--- src/rtl/free_list_pkg.sv ---
// Shared sizing constants and the retire-free payload for the rename free pool.
package free_list_pkg;

  localparam int unsigned NUM_PREGS = 64;
  localparam int unsigned NUM_AREGS = 32;
  localparam int unsigned PREG_BITS = 6;
  localparam int unsigned FL_DEPTH  = NUM_PREGS - NUM_AREGS;

  // Up to two old rd mappings released by ROB retire in one cycle.
  typedef struct packed {
    logic                 valid1;
    logic [PREG_BITS-1:0] reg1;
    logic                 valid2;
    logic [PREG_BITS-1:0] reg2;
  } freeRegStruct;

endpackage

--- src/rtl/free_list.sv ---
// Physical-register free pool: 2-wide circular FIFO feeding rename, refilled by retire.
module free_list
  import free_list_pkg::*;
#(
  parameter int unsigned NUM_PREGS = free_list_pkg::NUM_PREGS,
  parameter int unsigned NUM_AREGS = free_list_pkg::NUM_AREGS,
  parameter int unsigned PREG_BITS = free_list_pkg::PREG_BITS,
  parameter int unsigned FL_DEPTH  = free_list_pkg::FL_DEPTH
) (
  input  logic                          clk,
  input  logic                          reset,
  input  logic                          alloc_req_a,
  input  logic                          alloc_req_b,
  output logic [PREG_BITS-1:0]          alloc_reg_a,
  output logic [PREG_BITS-1:0]          alloc_reg_b,
  output logic                          alloc_ok,
  input  freeRegStruct                  free_in,
  output logic [$clog2(FL_DEPTH+1)-1:0] free_count
);

  localparam int unsigned PTR_W = $clog2(FL_DEPTH);
  localparam int unsigned CNT_W = $clog2(FL_DEPTH + 1);

  logic [PREG_BITS-1:0] fifo [FL_DEPTH];
  logic [PTR_W-1:0]     head;
  logic [PTR_W-1:0]     tail;
  logic [CNT_W-1:0]     count;

  logic [1:0]           n_req;
  logic [1:0]           n_free;
  logic                 grant;
  logic                 acc1;
  logic                 acc2;
  logic                 wr0_en;
  logic                 wr1_en;
  logic [PREG_BITS-1:0] wr0_reg;
  logic [PTR_W-1:0]     head_p1;
  logic [PTR_W-1:0]     tail_p1;
  logic [PTR_W-1:0]     head_next;
  logic [PTR_W-1:0]     tail_next;
  logic [CNT_W:0]       count_next_w;

  // Pointer advance by 0..2 with wrap at FL_DEPTH (depth need not be a power of two).
  function automatic logic [PTR_W-1:0] ptr_add(input logic [PTR_W-1:0] p, input logic [1:0] n);
    logic [PTR_W:0] s;
    s = {1'b0, p} + (PTR_W+1)'(n);
    if (s >= (PTR_W+1)'(FL_DEPTH)) s = s - (PTR_W+1)'(FL_DEPTH);
    return s[PTR_W-1:0];
  endfunction

  // Grant decision, grant values and next-state computation.
  always_comb begin
    n_req        = 2'({1'b0, alloc_req_a} + {1'b0, alloc_req_b});
    alloc_ok     = (count >= CNT_W'(n_req));
    grant        = alloc_ok && (n_req != 2'd0);
    head_p1      = ptr_add(head, 2'd1);
    tail_p1      = ptr_add(tail, 2'd1);
    alloc_reg_a  = fifo[head];
    alloc_reg_b  = alloc_req_a ? fifo[head_p1] : fifo[head];

    // p0 is the hardwired zero register and never re-enters the pool.
    acc1         = free_in.valid1 && (free_in.reg1 != '0);
    acc2         = free_in.valid2 && (free_in.reg2 != '0);
    n_free       = 2'({1'b0, acc1} + {1'b0, acc2});
    wr0_en       = acc1 || acc2;
    wr1_en       = acc1 && acc2;
    wr0_reg      = acc1 ? free_in.reg1 : free_in.reg2;

    head_next    = grant ? ptr_add(head, n_req) : head;
    tail_next    = ptr_add(tail, n_free);
    count_next_w = (CNT_W+1)'(count) - (CNT_W+1)'(grant ? n_req : 2'd0) + (CNT_W+1)'(n_free);
  end

  // Storage, pointers and occupancy; synchronous reset refills p32..p63.
  always_ff @(posedge clk) begin
    if (reset) begin
      for (int unsigned i = 0; i < FL_DEPTH; i++) begin
        fifo[i] <= PREG_BITS'(NUM_AREGS + i);
      end
      head  <= '0;
      tail  <= '0;
      count <= CNT_W'(FL_DEPTH);
    end else begin
      if (wr0_en) fifo[tail]    <= wr0_reg;
      if (wr1_en) fifo[tail_p1] <= free_in.reg2;
      head  <= head_next;
      tail  <= tail_next;
      count <= count_next_w[CNT_W-1:0];
    end
  end

  // Protocol checks: overfilling the pool or freeing an out-of-range register.
  always_ff @(posedge clk) begin
    if (!reset) begin
      assert (count_next_w <= (CNT_W+1)'(FL_DEPTH))
        else $error("free_list: free into full pool");
      assert (!acc1 || (32'(free_in.reg1) < NUM_PREGS))
        else $error("free_list: reg1 out of range");
      assert (!acc2 || (32'(free_in.reg2) < NUM_PREGS))
        else $error("free_list: reg2 out of range");
    end
  end

  assign free_count = count;

endmodule
--- config.mk ---
export PLATFORM = asap7
export DESIGN_NAME = free_list
export DESIGN_NICKNAME = d
export VERILOG_FILES = /design/src/rtl/free_list_pkg.sv /design/src/rtl/free_list.sv
export SDC_FILE = /design/constraint.sdc
export NUM_CORES = 1
export LEC_CHECK = 0
export BUFFER_PORTS_ARGS = -buffer_cell BUFx2_ASAP7_75t_R
export CAP_MARGIN = 10
export CELL_PAD_IN_SITES_DETAIL_PLACEMENT = 0
export CELL_PAD_IN_SITES_GLOBAL_PLACEMENT = 1
export CORE_ASPECT_RATIO = 0.8
export CORE_UTILIZATION = 51
export CORNER = BC
export DETAILED_ROUTE_END_ITERATION = 6
export PLACE_DENSITY_LB_ADDON = 0.1
export SETUP_SLACK_MARGIN = 2.0
export SLEW_MARGIN = 25
export SYNTH_ARGS = -nofsm -noshare
export SYNTH_HDL_FRONTEND = slang
export SYNTH_SLANG_ARGS = --single-unit
--- constraint.sdc ---
# times in ps, capacitances in fF
create_clock -name clk -period 410 [get_ports clk]
set_input_delay 82 -clock clk [delete_from_list [all_inputs] [get_ports clk]]
set_output_delay 82 -clock clk [all_outputs]
set_load 5 [all_outputs]
# Yosys cells after proc, flatten, opt, wreduce, memory -nomap -nowiden
# Memory sizes are Yosys's and may differ from the RTL's. A register that Yosys moved wholly into a read port is not among the register bits.
# Index checks and enable logic that the tools add are counted.
totals:
  regBits: 16
  ram_bits: 192
  input_bits: 18
  output_inout_bits: 19
  word_cells: 54
  memories: 1
mem_list:
  columns: ["memory", "depth", "word_bits", "rd", "rd_clocked_by_memory_dff", "write_ports", "line_no", "rtl"]
  rows:
  - ["fifo", 32, 6, 2, 1, 32, "free_list.sv:24", "logic [PREG_BITS-1:0] fifo [FL_DEPTH];"]
classes:
  add_sub_neg: 12
  order_cmp: 5
  mux: 23
  n_reduce_logical: 10
op_table:
  columns: ["operator", "n"]
  rows:
  - ["$mux 5", 8]
  - ["$ge 6x6->1 const B", 4]
  - ["$mux 6", 4]
  - ["$sub 5x1->5 const B", 4]
  - ["$add 5x1->6 const B", 2]
  - ["$add 5x2->6", 2]
  - ["$reduce_bool 6->1", 2]
  - ["$reduce_or 6->1", 2]
  - ["$mux 1", 10]
  - ["$add 6x2->6", 1]
  - ["$ge 6x2->1", 1]
  - ["$sub 6x2->6", 1]
  - ["$add 1x1->2", 2]
  - ["$logic_and 1x1->1", 4]
  - ["$mux 2", 1]
  - ["$reduce_bool 2->1", 1]
  - ["$logic_or 1x1->1", 1]

# Longest topological paths before layout
# Gate-level depths: netlist of run 1.
logic_depth:
  word_depth: 8
  ltp_mapped: 13
  depth_no_buf: 13

# Worst setup path after synthesis of run 1
# OpenSTA, ideal clock, no wires.
synth_path:
  path_type: "input-to-reg"
  start: "input port free_in[8] (netlist bit)"
  end: "register count[3] (netlist: free_count[3])"
  setup_ps: 15.0
  t_arrival_ps: 355.2
  t_required_ps: 395.0
  setup_slack_ps: 39.7
  cell_stages: 12
  path_buffers: 1
  path_cell_list: "OR4x1 > OAI21x1 > BUFx2 > XNOR2x2 > XOR2x2 > NOR2x1 > FAx1 > INVx1 > FAx1 > XNOR2x2 > XNOR2x2 > AND2x2"
synth_via:
  elab_chain_cells: 4
synth_rtl:
  columns: ["item", "line_no", "rtl"]
  rows:
  - ["from (decl)", "free_list.sv:17", "input freeRegStruct free_in,"]
  - ["$reduce_bool 6->1", "free_list.sv:62", "acc1 = free_in.valid1 && (free_in.reg1 != '0);"]
  - ["$logic_and 1x1->1", "free_list.sv:62", null]
  - ["$add 1x1->2", "free_list.sv:64", "n_free = 2'({1'b0, acc1} + {1'b0, acc2});"]
  - ["$add 6x2->6", "free_list.sv:71", "count_next_w = (CNT_W+1)'(count) - (CNT_W+1)'(grant ? n_req : 2'd0) + (CNT_W+1)'(n_free);"]
  - ["to (signal assigned)", "free_list.sv:82", "count <= CNT_W'(FL_DEPTH);"]
  - ["to (signal assigned)", "free_list.sv:88", "count <= count_next_w[CNT_W-1:0];"]
  - ["to (decl)", "free_list.sv:27", "logic [CNT_W-1:0] count;"]
# No other way between the ends.
# A chain may end at the register's enable or synchronous reset.

# Worst setup path in the final report of run 1
layout_path:
  start: "register head[1]"
  end: "output port alloc_reg_b[2]"
layout_via:
  elab_chain_cells: 5
  word_cells_on_any_way: 6
  cone_classes: "add/sub (2); order compare (1); mux (2); memory (1)"
layout_rtl:
  columns: ["item", "line_no", "rtl"]
  rows:
  - ["from (decl)", "free_list.sv:25", "logic [PTR_W-1:0] head;"]
  - ["from (signal assigned)", "free_list.sv:86", "head <= head_next;"]
  - ["$add 5x1->6 *", "free_list.sv:46", "s = {1'b0, p} + (PTR_W+1)'(n);"]
  - ["$sub 5x1->5 / $ge 6x6->1 (equally long branches)", "free_list.sv:47", "if (s >= (PTR_W+1)'(FL_DEPTH)) s = s - (PTR_W+1)'(FL_DEPTH);"]
  - ["$mux 5 *", "free_list.sv:47", null]
  - ["$mem_v2 32x6 *", null, null]
  - ["$mux 6 *", "free_list.sv:59", "alloc_reg_b = alloc_req_a ? fifo[head_p1] : fifo[head];"]
  - ["to (decl)", "free_list.sv:15", "output logic [PREG_BITS-1:0] alloc_reg_b,"]
# Mark *: on every way between the ends. The rest lies on a longest branch, timed or not.

==> out/results.tsv, run 1 <==
metric	value	unit
RePlAce Congestion	0.6377	
clock root buffer	BUFx8_ASAP7_75t_R	
outcome	finished clean	
worst-case hold slack	40.79	ps
Cell Pwr Density	12200	nW/µm²
y dimension of the die	19.96	µm
hold depth	1	
internal power summed over all cells	1.704	mW
Total Die Area	487.8	µm²
Hold Crit Start	fifo[8][5]$_DFFE_PP_	
detailed-routing iteration count for the pre-antenna-repair pass	5	
post-route ant nets	0	
period utilisation layout	98.59	%
net load switching power	915.0	µW
aggregate negative setup slack	0	ps
placed wire-length estimate	4559	µm
ratio of routed vias to standard cells	10.16	
number of instances in the synthesized netlist	1682	
critical path start-end classification	reg2out	
number of cell instances on the worst register-to-register path	12	
final critical path time including I/O delays and setup	404.2	ps
clock transition at the register clock pins on the worst setup and hold paths after CTS	15	ps
fraction of final layout cells sized beyond drive strength 1	37.50	%
worst-path maximum fanout	12	
first-pass GRT wire length	9528	µm
transition time at the pin with the least slew margin	172.7	ps
crit-path leading delay family	compound AO/OA/AOI/OAI gates	
Buf+Inv Stages, Crit Path	1	
clock tree from TritonCTS	done	
pin count of the biggest net entering global routing	56	
achievable frequency	2.474	GHz
max-capacitance violation count	0	
number of standard-cell rows in the floorplan	66	
power share of the sequential group	33.4	%
Post-Syn Area per Cell	0.1222	µm²
final layout net count	1678	
kind of end point of the critical path	primary output	
1st-iter DRT viols	637	
total of endpoints with negative setup slack in the final report	0	
worst flop-to-flop path startpoint	free_count[2]$_SDFF_PP0_	
total design power	2.619	mW
Req. time, crit path	328	ps
number of pins with negative max-slew slack in the final report	0	
number of port buffers	36	
via count of the first global-routing pass	14880	
terminating pin of the worst hold path	fifo[8][5]$_DFFE_PP_	
average detailed-routed wire length per instance	3.802	µm
synthesized cell area	205.5	µm²
Synth-to-Final Area Change	4.462	%
distinct cell type count after synthesis	38	
dpl cell area	207.2	µm²
initial standard-cell utilization of the core	51.47	%
slowest stage delay, CP	56	ps
combinational share of power	39.5	%
kind of launch point of the worst setup path	flop	
Layout Cell Area excl Fill	214.7	µm²
Clock Latency Late Sink	64	ps
data arrival time of the critical path	322	ps
count of synthesis-stage warnings from yosys	1	
H-tree depth	1	
area fraction of the dominant cell type after synthesis	30.22	%
hold buffer count at CTS	0	
Sw Ratio	34.93	%
area inside the core boundary	399.3	µm²
TritonCTS sink count	213	
standby leakage power	148.0	nW
post-detailed-routing wire length	6829	µm
register-to-register path setup slack	90	ps
clock network fraction of design power	27.1	%
proportion of synthesized chip area in sequential cells	30.22	%
# DRC	0	
residual overflow from global routing	0	
RSZ-0062 raised after global routing	false	
top cells by area, synth	DFFHQNx1_ASAP7_75t_R 30%, OA211x2_ASAP7_75t_R 12%, NAND2x1_ASAP7_75t_R 9.5%	
list of cells traversed by the critical path	OR2x2 -> XOR2x2 -> OR3x1 -> AO33x2 -> OA21x2 -> AO21x1 -> BUFx2	
reg2reg end	free_count[5]$_SDFF_PP1_	
final antenna diode count	0	
total via count in the routed design	18240	
library cell contributing the largest single delay on the critical path	DFFHQNx3_ASAP7_75t_R	
post-synthesis sequential element count	213	
overall global routing resource usage	16.19	%
kind of path behind the tightest hold check	reg2reg	
net count after synthesis	1704	
Num CTS Buffers	14	
final number of hold-violating endpoints	0	
final std cells w/o fill	1796	
horizontal extent of the die	24.44	µm
Worst VDD drop	4.165	mV
buffer depth of the longest clock path	3	
Worst slew margin	46.03	%
cell accounting for the most synthesized area	DFFHQNx1_ASAP7_75t_R	
io pins	37	
final clock skew	4.824	ps
number of placed instances with taps included	1764	
==> cell type report <==
type                       count  area (µm²)
sequential                   213       62.17
timing repair buffer         101       9.710
multi-input combinational   1100       123.0
clock inverter                 1      0.2187
inverter                     226       9.914
fill                        2119       184.6
tap                          132       3.849
clock buffer                  23       5.817
==> how the worst max path moves through the flow <==
stage                               from                  endpoint  depth (start not counted)
floorplan                     free_in[8]  free_count[3]$_SDFF_PP0_                         12
global placement              free_in[1]  free_count[3]$_SDFF_PP0_                         13
detailed placement            free_in[1]  free_count[3]$_SDFF_PP0_                         13
CTS                                 flop            alloc_reg_b[4]                          9
global route        head[1]$_SDFFE_PP0P_            alloc_reg_b[4]                          9
finish              head[1]$_SDFFE_PP0P_            alloc_reg_b[2]                          7
==> through the flow <==
stage	util, %	worst slack (ps)
final	53.76	5.801
after floorplan	-	39.73
after global routing	53.76	2.014
after CTS	53.68	3.674
after detailed placement	51.87	17.78
after global placement	51.87	21.11
==> registers in the layout, indices dropped and copies added (netlist names), named ones only <==
signal      flops
head            5
tail            5
free_count      6
fifo          192
==> layout by cell type (no fill, tap or decap), drive strengths merged <==
master	count
AOI22	2
OR5	2
NOR2	30
NAND2	224
NAND3	3
XOR2	6
OAI21	11
OA211	209
XNOR2	11
DFFHQN	213
MAJ	1
AO22	9
BUF	124
AND5	1
OA222	79
OR2	30
OR3	161
AOI21	5
OR4	26
AO33	24
AND3	63
AO211	2
OAI22	2
AO222	74
NOR3	7
FA	4
AND4	10
AO32	7
AO221	9
INV	227
AND2	33
OA21	22
AO21	27
OA22	6
==> synthesized netlist by cell type <==
library cell / instances
AO211x2_ASAP7_75t_R: 2
INVx3_ASAP7_75t_R: 1
OA22x2_ASAP7_75t_R: 6
BUFx2_ASAP7_75t_R: 139
AO222x2_ASAP7_75t_R: 74
AND4x1_ASAP7_75t_R: 9
DFFHQNx1_ASAP7_75t_R: 213
NAND2x1_ASAP7_75t_R: 224
OA21x2_ASAP7_75t_R: 22
AOI22x1_ASAP7_75t_R: 2
AO33x2_ASAP7_75t_R: 24
INVx1_ASAP7_75t_R: 225
BUFx3_ASAP7_75t_R: 3
AO221x1_ASAP7_75t_R: 9
OR4x1_ASAP7_75t_R: 26
OA222x2_ASAP7_75t_R: 79
XNOR2x2_ASAP7_75t_R: 10
BUFx6f_ASAP7_75t_R: 3
OR5x1_ASAP7_75t_R: 2
NOR3x1_ASAP7_75t_R: 7
AO22x1_ASAP7_75t_R: 9
AND2x2_ASAP7_75t_R: 33
OAI22x1_ASAP7_75t_R: 2
NOR2x1_ASAP7_75t_R: 30
AO21x1_ASAP7_75t_R: 27
NAND3x1_ASAP7_75t_R: 3
AND5x1_ASAP7_75t_R: 1
OR2x2_ASAP7_75t_R: 30
OA211x2_ASAP7_75t_R: 209
MAJx2_ASAP7_75t_R: 1
AO32x1_ASAP7_75t_R: 7
AND3x1_ASAP7_75t_R: 63
AND4x2_ASAP7_75t_R: 1
OR3x1_ASAP7_75t_R: 161
XOR2x2_ASAP7_75t_R: 5
AOI21x1_ASAP7_75t_R: 5
OAI21x1_ASAP7_75t_R: 11
FAx1_ASAP7_75t_R: 4
==> repair_timing <==
action,in CTS,in global routing
setup buffers,6,0
gates cloned,2,0
endpoints found under the setup margin,6,6
gates resized for setup,4,10
pin swaps,2,8
==> power groups by stage <==
stage | Combinational (mW) | Clock [mW] | Sequential, mW
finish | 1.04 | 0.710 | 0.874
global route | 1.06 | 0.729 | 0.874
CTS | 1.01 | 0.708 | 0.874
detailed placement | 0.987 | 0 | 0.909
global placement | 0.986 | 0 | 0.909
floorplan | 0.829 | 0 | 0.891
==> kinds of logic (layout without fill, tap and decap cells) <==
group                      after synthesis  count (layout)  synth area share (%)
AOI/OAI and AO/OA                      488             488                 32.28
xor gates and xnor gates                15              17                 1.170
adders and majority gates                5               5                0.4611
buffers and inverters                  371             351                 10.09
DFF                                    213             213                 30.22
and+or+nand+nor                        590             590                 25.77
==> per-layer routing <==
metal	global-route usage, %	wire length, µm	up-vias
M1	-	-	6217
M2	41.16	2508	10020
M3	28.59	2892	1833
M4	7.880	1260	159
M5	1.877	143	15
M6	0.4052	24	0
M7	0	0	-
Power figures use the tool's default switching activity.
==> run 2: changes to the inputs <==
==> constraint.sdc (replaced) <==
# times in ps, capacitances in fF
create_clock -name clk -period 410 [get_ports clk]
set_input_delay 61.5 -clock clk [delete_from_list [all_inputs] [get_ports clk]]
set_output_delay 61.5 -clock clk [all_outputs]
set_load 5 [all_outputs]
==> out/results.tsv, run 2 (synthesis gave the netlist of run 1 again) <==
metric	value	unit
kind of path behind the tightest hold check	reg2reg	
worst-path maximum fanout	51	
achievable frequency	2.450	GHz
number of standard-cell rows in the floorplan	66	
kind of launch point of the worst setup path	flop	
ratio of routed vias to standard cells	10.05	
final antenna diode count	0	
Cell Pwr Density	12010	nW/µm²
aggregate negative setup slack	0	ps
transition time at the pin with the least slew margin	174.4	ps
register name with the most flops	fifo	
fraction of final layout cells sized beyond drive strength 1	37.13	%
total via count in the routed design	17920	
worst-case hold slack	40.19	ps
flip-flop count of the largest register, all copies and words added	192	
library cell contributing the largest single delay on the critical path	DFFHQNx3_ASAP7_75t_R	
post-route ant nets	0	
Layout Cell Area excl Fill	212.6	µm²
Buf+Inv Stages, Crit Path	2	
pin count of the biggest net entering global routing	56	
detailed-routing iteration count for the pre-antenna-repair pass	4	
Synth-to-Final Area Change	3.441	%
average detailed-routed wire length per instance	3.661	µm
standby leakage power	145.3	nW
io pins	37	
# DRC	0	
number of placed instances with taps included	1751	
overall global routing resource usage	15.25	%
first-pass GRT wire length	9028	µm
Req. time, crit path	349	ps
wire length on M4	1096	µm
M2 wire length	2436	µm
final core utilization	53.24	%
Num CTS Buffers	14	
highest-count cells in the layout ignoring fill and taps	224 x INVx1_ASAP7_75t_R, 224 x NAND2x1_ASAP7_75t_R, 210 x DFFHQNx1_ASAP7_75t_R, 209 x OA211x2_ASAP7_75t_R, 161 x OR3x1_ASAP7_75t_R	
Clock Latency Late Sink	64	ps
outcome	finished clean	
total of endpoints with negative setup slack in the final report	0	
final critical path time including I/O delays and setup	408.1	ps
H-tree depth	1	
via count of the first global-routing pass	14420	
number of pins with negative max-slew slack in the final report	0	
period utilisation layout	99.54	%
critical path start-end classification	reg2out	
y dimension of the die	19.96	µm
slowest stage delay, CP	64	ps
Filler Cell Count	2126	
TritonCTS sink count	213	
final number of hold-violating endpoints	0	
kind of end point of the critical path	primary output	
Worst VDD drop	4.533	mV
final std cells w/o fill	1783	
final clock skew	6.358	ps
number of port buffers	36	
RSZ-0062 raised after global routing	false	
post-detailed-routing wire length	6528	µm
residual overflow from global routing	0	
clock tree from TritonCTS	done	
RePlAce Congestion	0.6333	
horizontal extent of the die	24.44	µm
Total Die Area	487.8	µm²
1st-iter DRT viols	637	
placed wire-length estimate	4457	µm
buffer depth of the longest clock path	3	
clock transition at the register clock pins on the worst setup and hold paths after CTS	14	ps
clock root buffer	BUFx8_ASAP7_75t_R	
wire length on M3	2876	µm
area inside the core boundary	399.3	µm²
initial standard-cell utilization of the core	51.47	%
Worst slew margin	45.50	%
dpl cell area	206.0	µm²
data arrival time of the critical path	347	ps
final layout net count	1665	
max-capacitance violation count	0	
crit-path leading delay family	compound AO/OA/AOI/OAI gates	
list of cells traversed by the critical path	BUFx6f -> OA211x2 -> OR3x1 -> AO33x2 -> OA21x2 -> AO21x1 -> BUFx2	
run 2: layout make-up:
type	count	area, µm²	area share, %
Multi-Input combinational cell	1100	123.0	57.87
Sequential cell	213	62.18	29.25
Inverter	226	9.929	4.670
Timing Repair Buffer	88	8.019	3.772
Clock buffer	22	5.453	2.565
Tap cell	132	3.849	1.810
Clock inverter	2	0.1458	0.06858
run 2: routing by layer:
| metal | track usage (%) | vias to the layer above | share of wire (%) |
|---|---|---|---|
| M1 | - | 6191 | - |
| M2 | 39.04 | 9884 | 37 |
| M3 | 27.68 | 1706 | 44 |
| M4 | 6.456 | 132 | 17 |
| M5 | 1.646 | 10 | 1.6 |
| M6 | 0 | 0 | 0.15 |
| M7 | 0 | - | 0 |
run 2: worst paths after layout:
| check | from | end | slack (ps) | depth (start not counted) |
|---|---|---|---|---|
| setup / recovery | head[1]$_SDFFE_PP0P_ | alloc_reg_b[4] | 2 | 7 |
| hold / removal | fifo[8][5]$_DFFE_PP_ | fifo[8][5]$_DFFE_PP_ | 40 | 1 |
| setup reg to reg | free_count[2]$_SDFF_PP0_ | free_count[5]$_SDFF_PP1_ | 77 | 12 |
| hold reg to reg | fifo[8][5]$_DFFE_PP_ | fifo[8][5]$_DFFE_PP_ | 40 | 1 |
run 2: where the power goes:
| group | switching [mW] | internal (mW) |
|---|---|---|
| sequential | 0.0482 | 0.836 |
| clock | 0.304 | 0.369 |
| combinational | 0.537 | 0.460 |
| total | 0.889 | 1.66 |
run 2: per-stage QoR:
| stage | total power [mW] | setup WS (ps) |
|---|---|---|
| after floorplan | 1.720 | 60.23 |
| after global placement | 1.876 | 40.07 |
| after detailed placement | 1.877 | 36.75 |
| after CTS | 2.526 | 6.103 |
| after global routing | 2.598 | 3.817 |
| final | 2.554 | 1.872 |
run 2: timing repair:
item	4_1_cts	5_1_grt
endpoints found under the setup margin	4	6
endpoints found under the hold margin	0	0
setup buffers	1	5
cloned	0	2
gates resized for setup	0	2
pin swaps	0	1
hold buffers	0	0
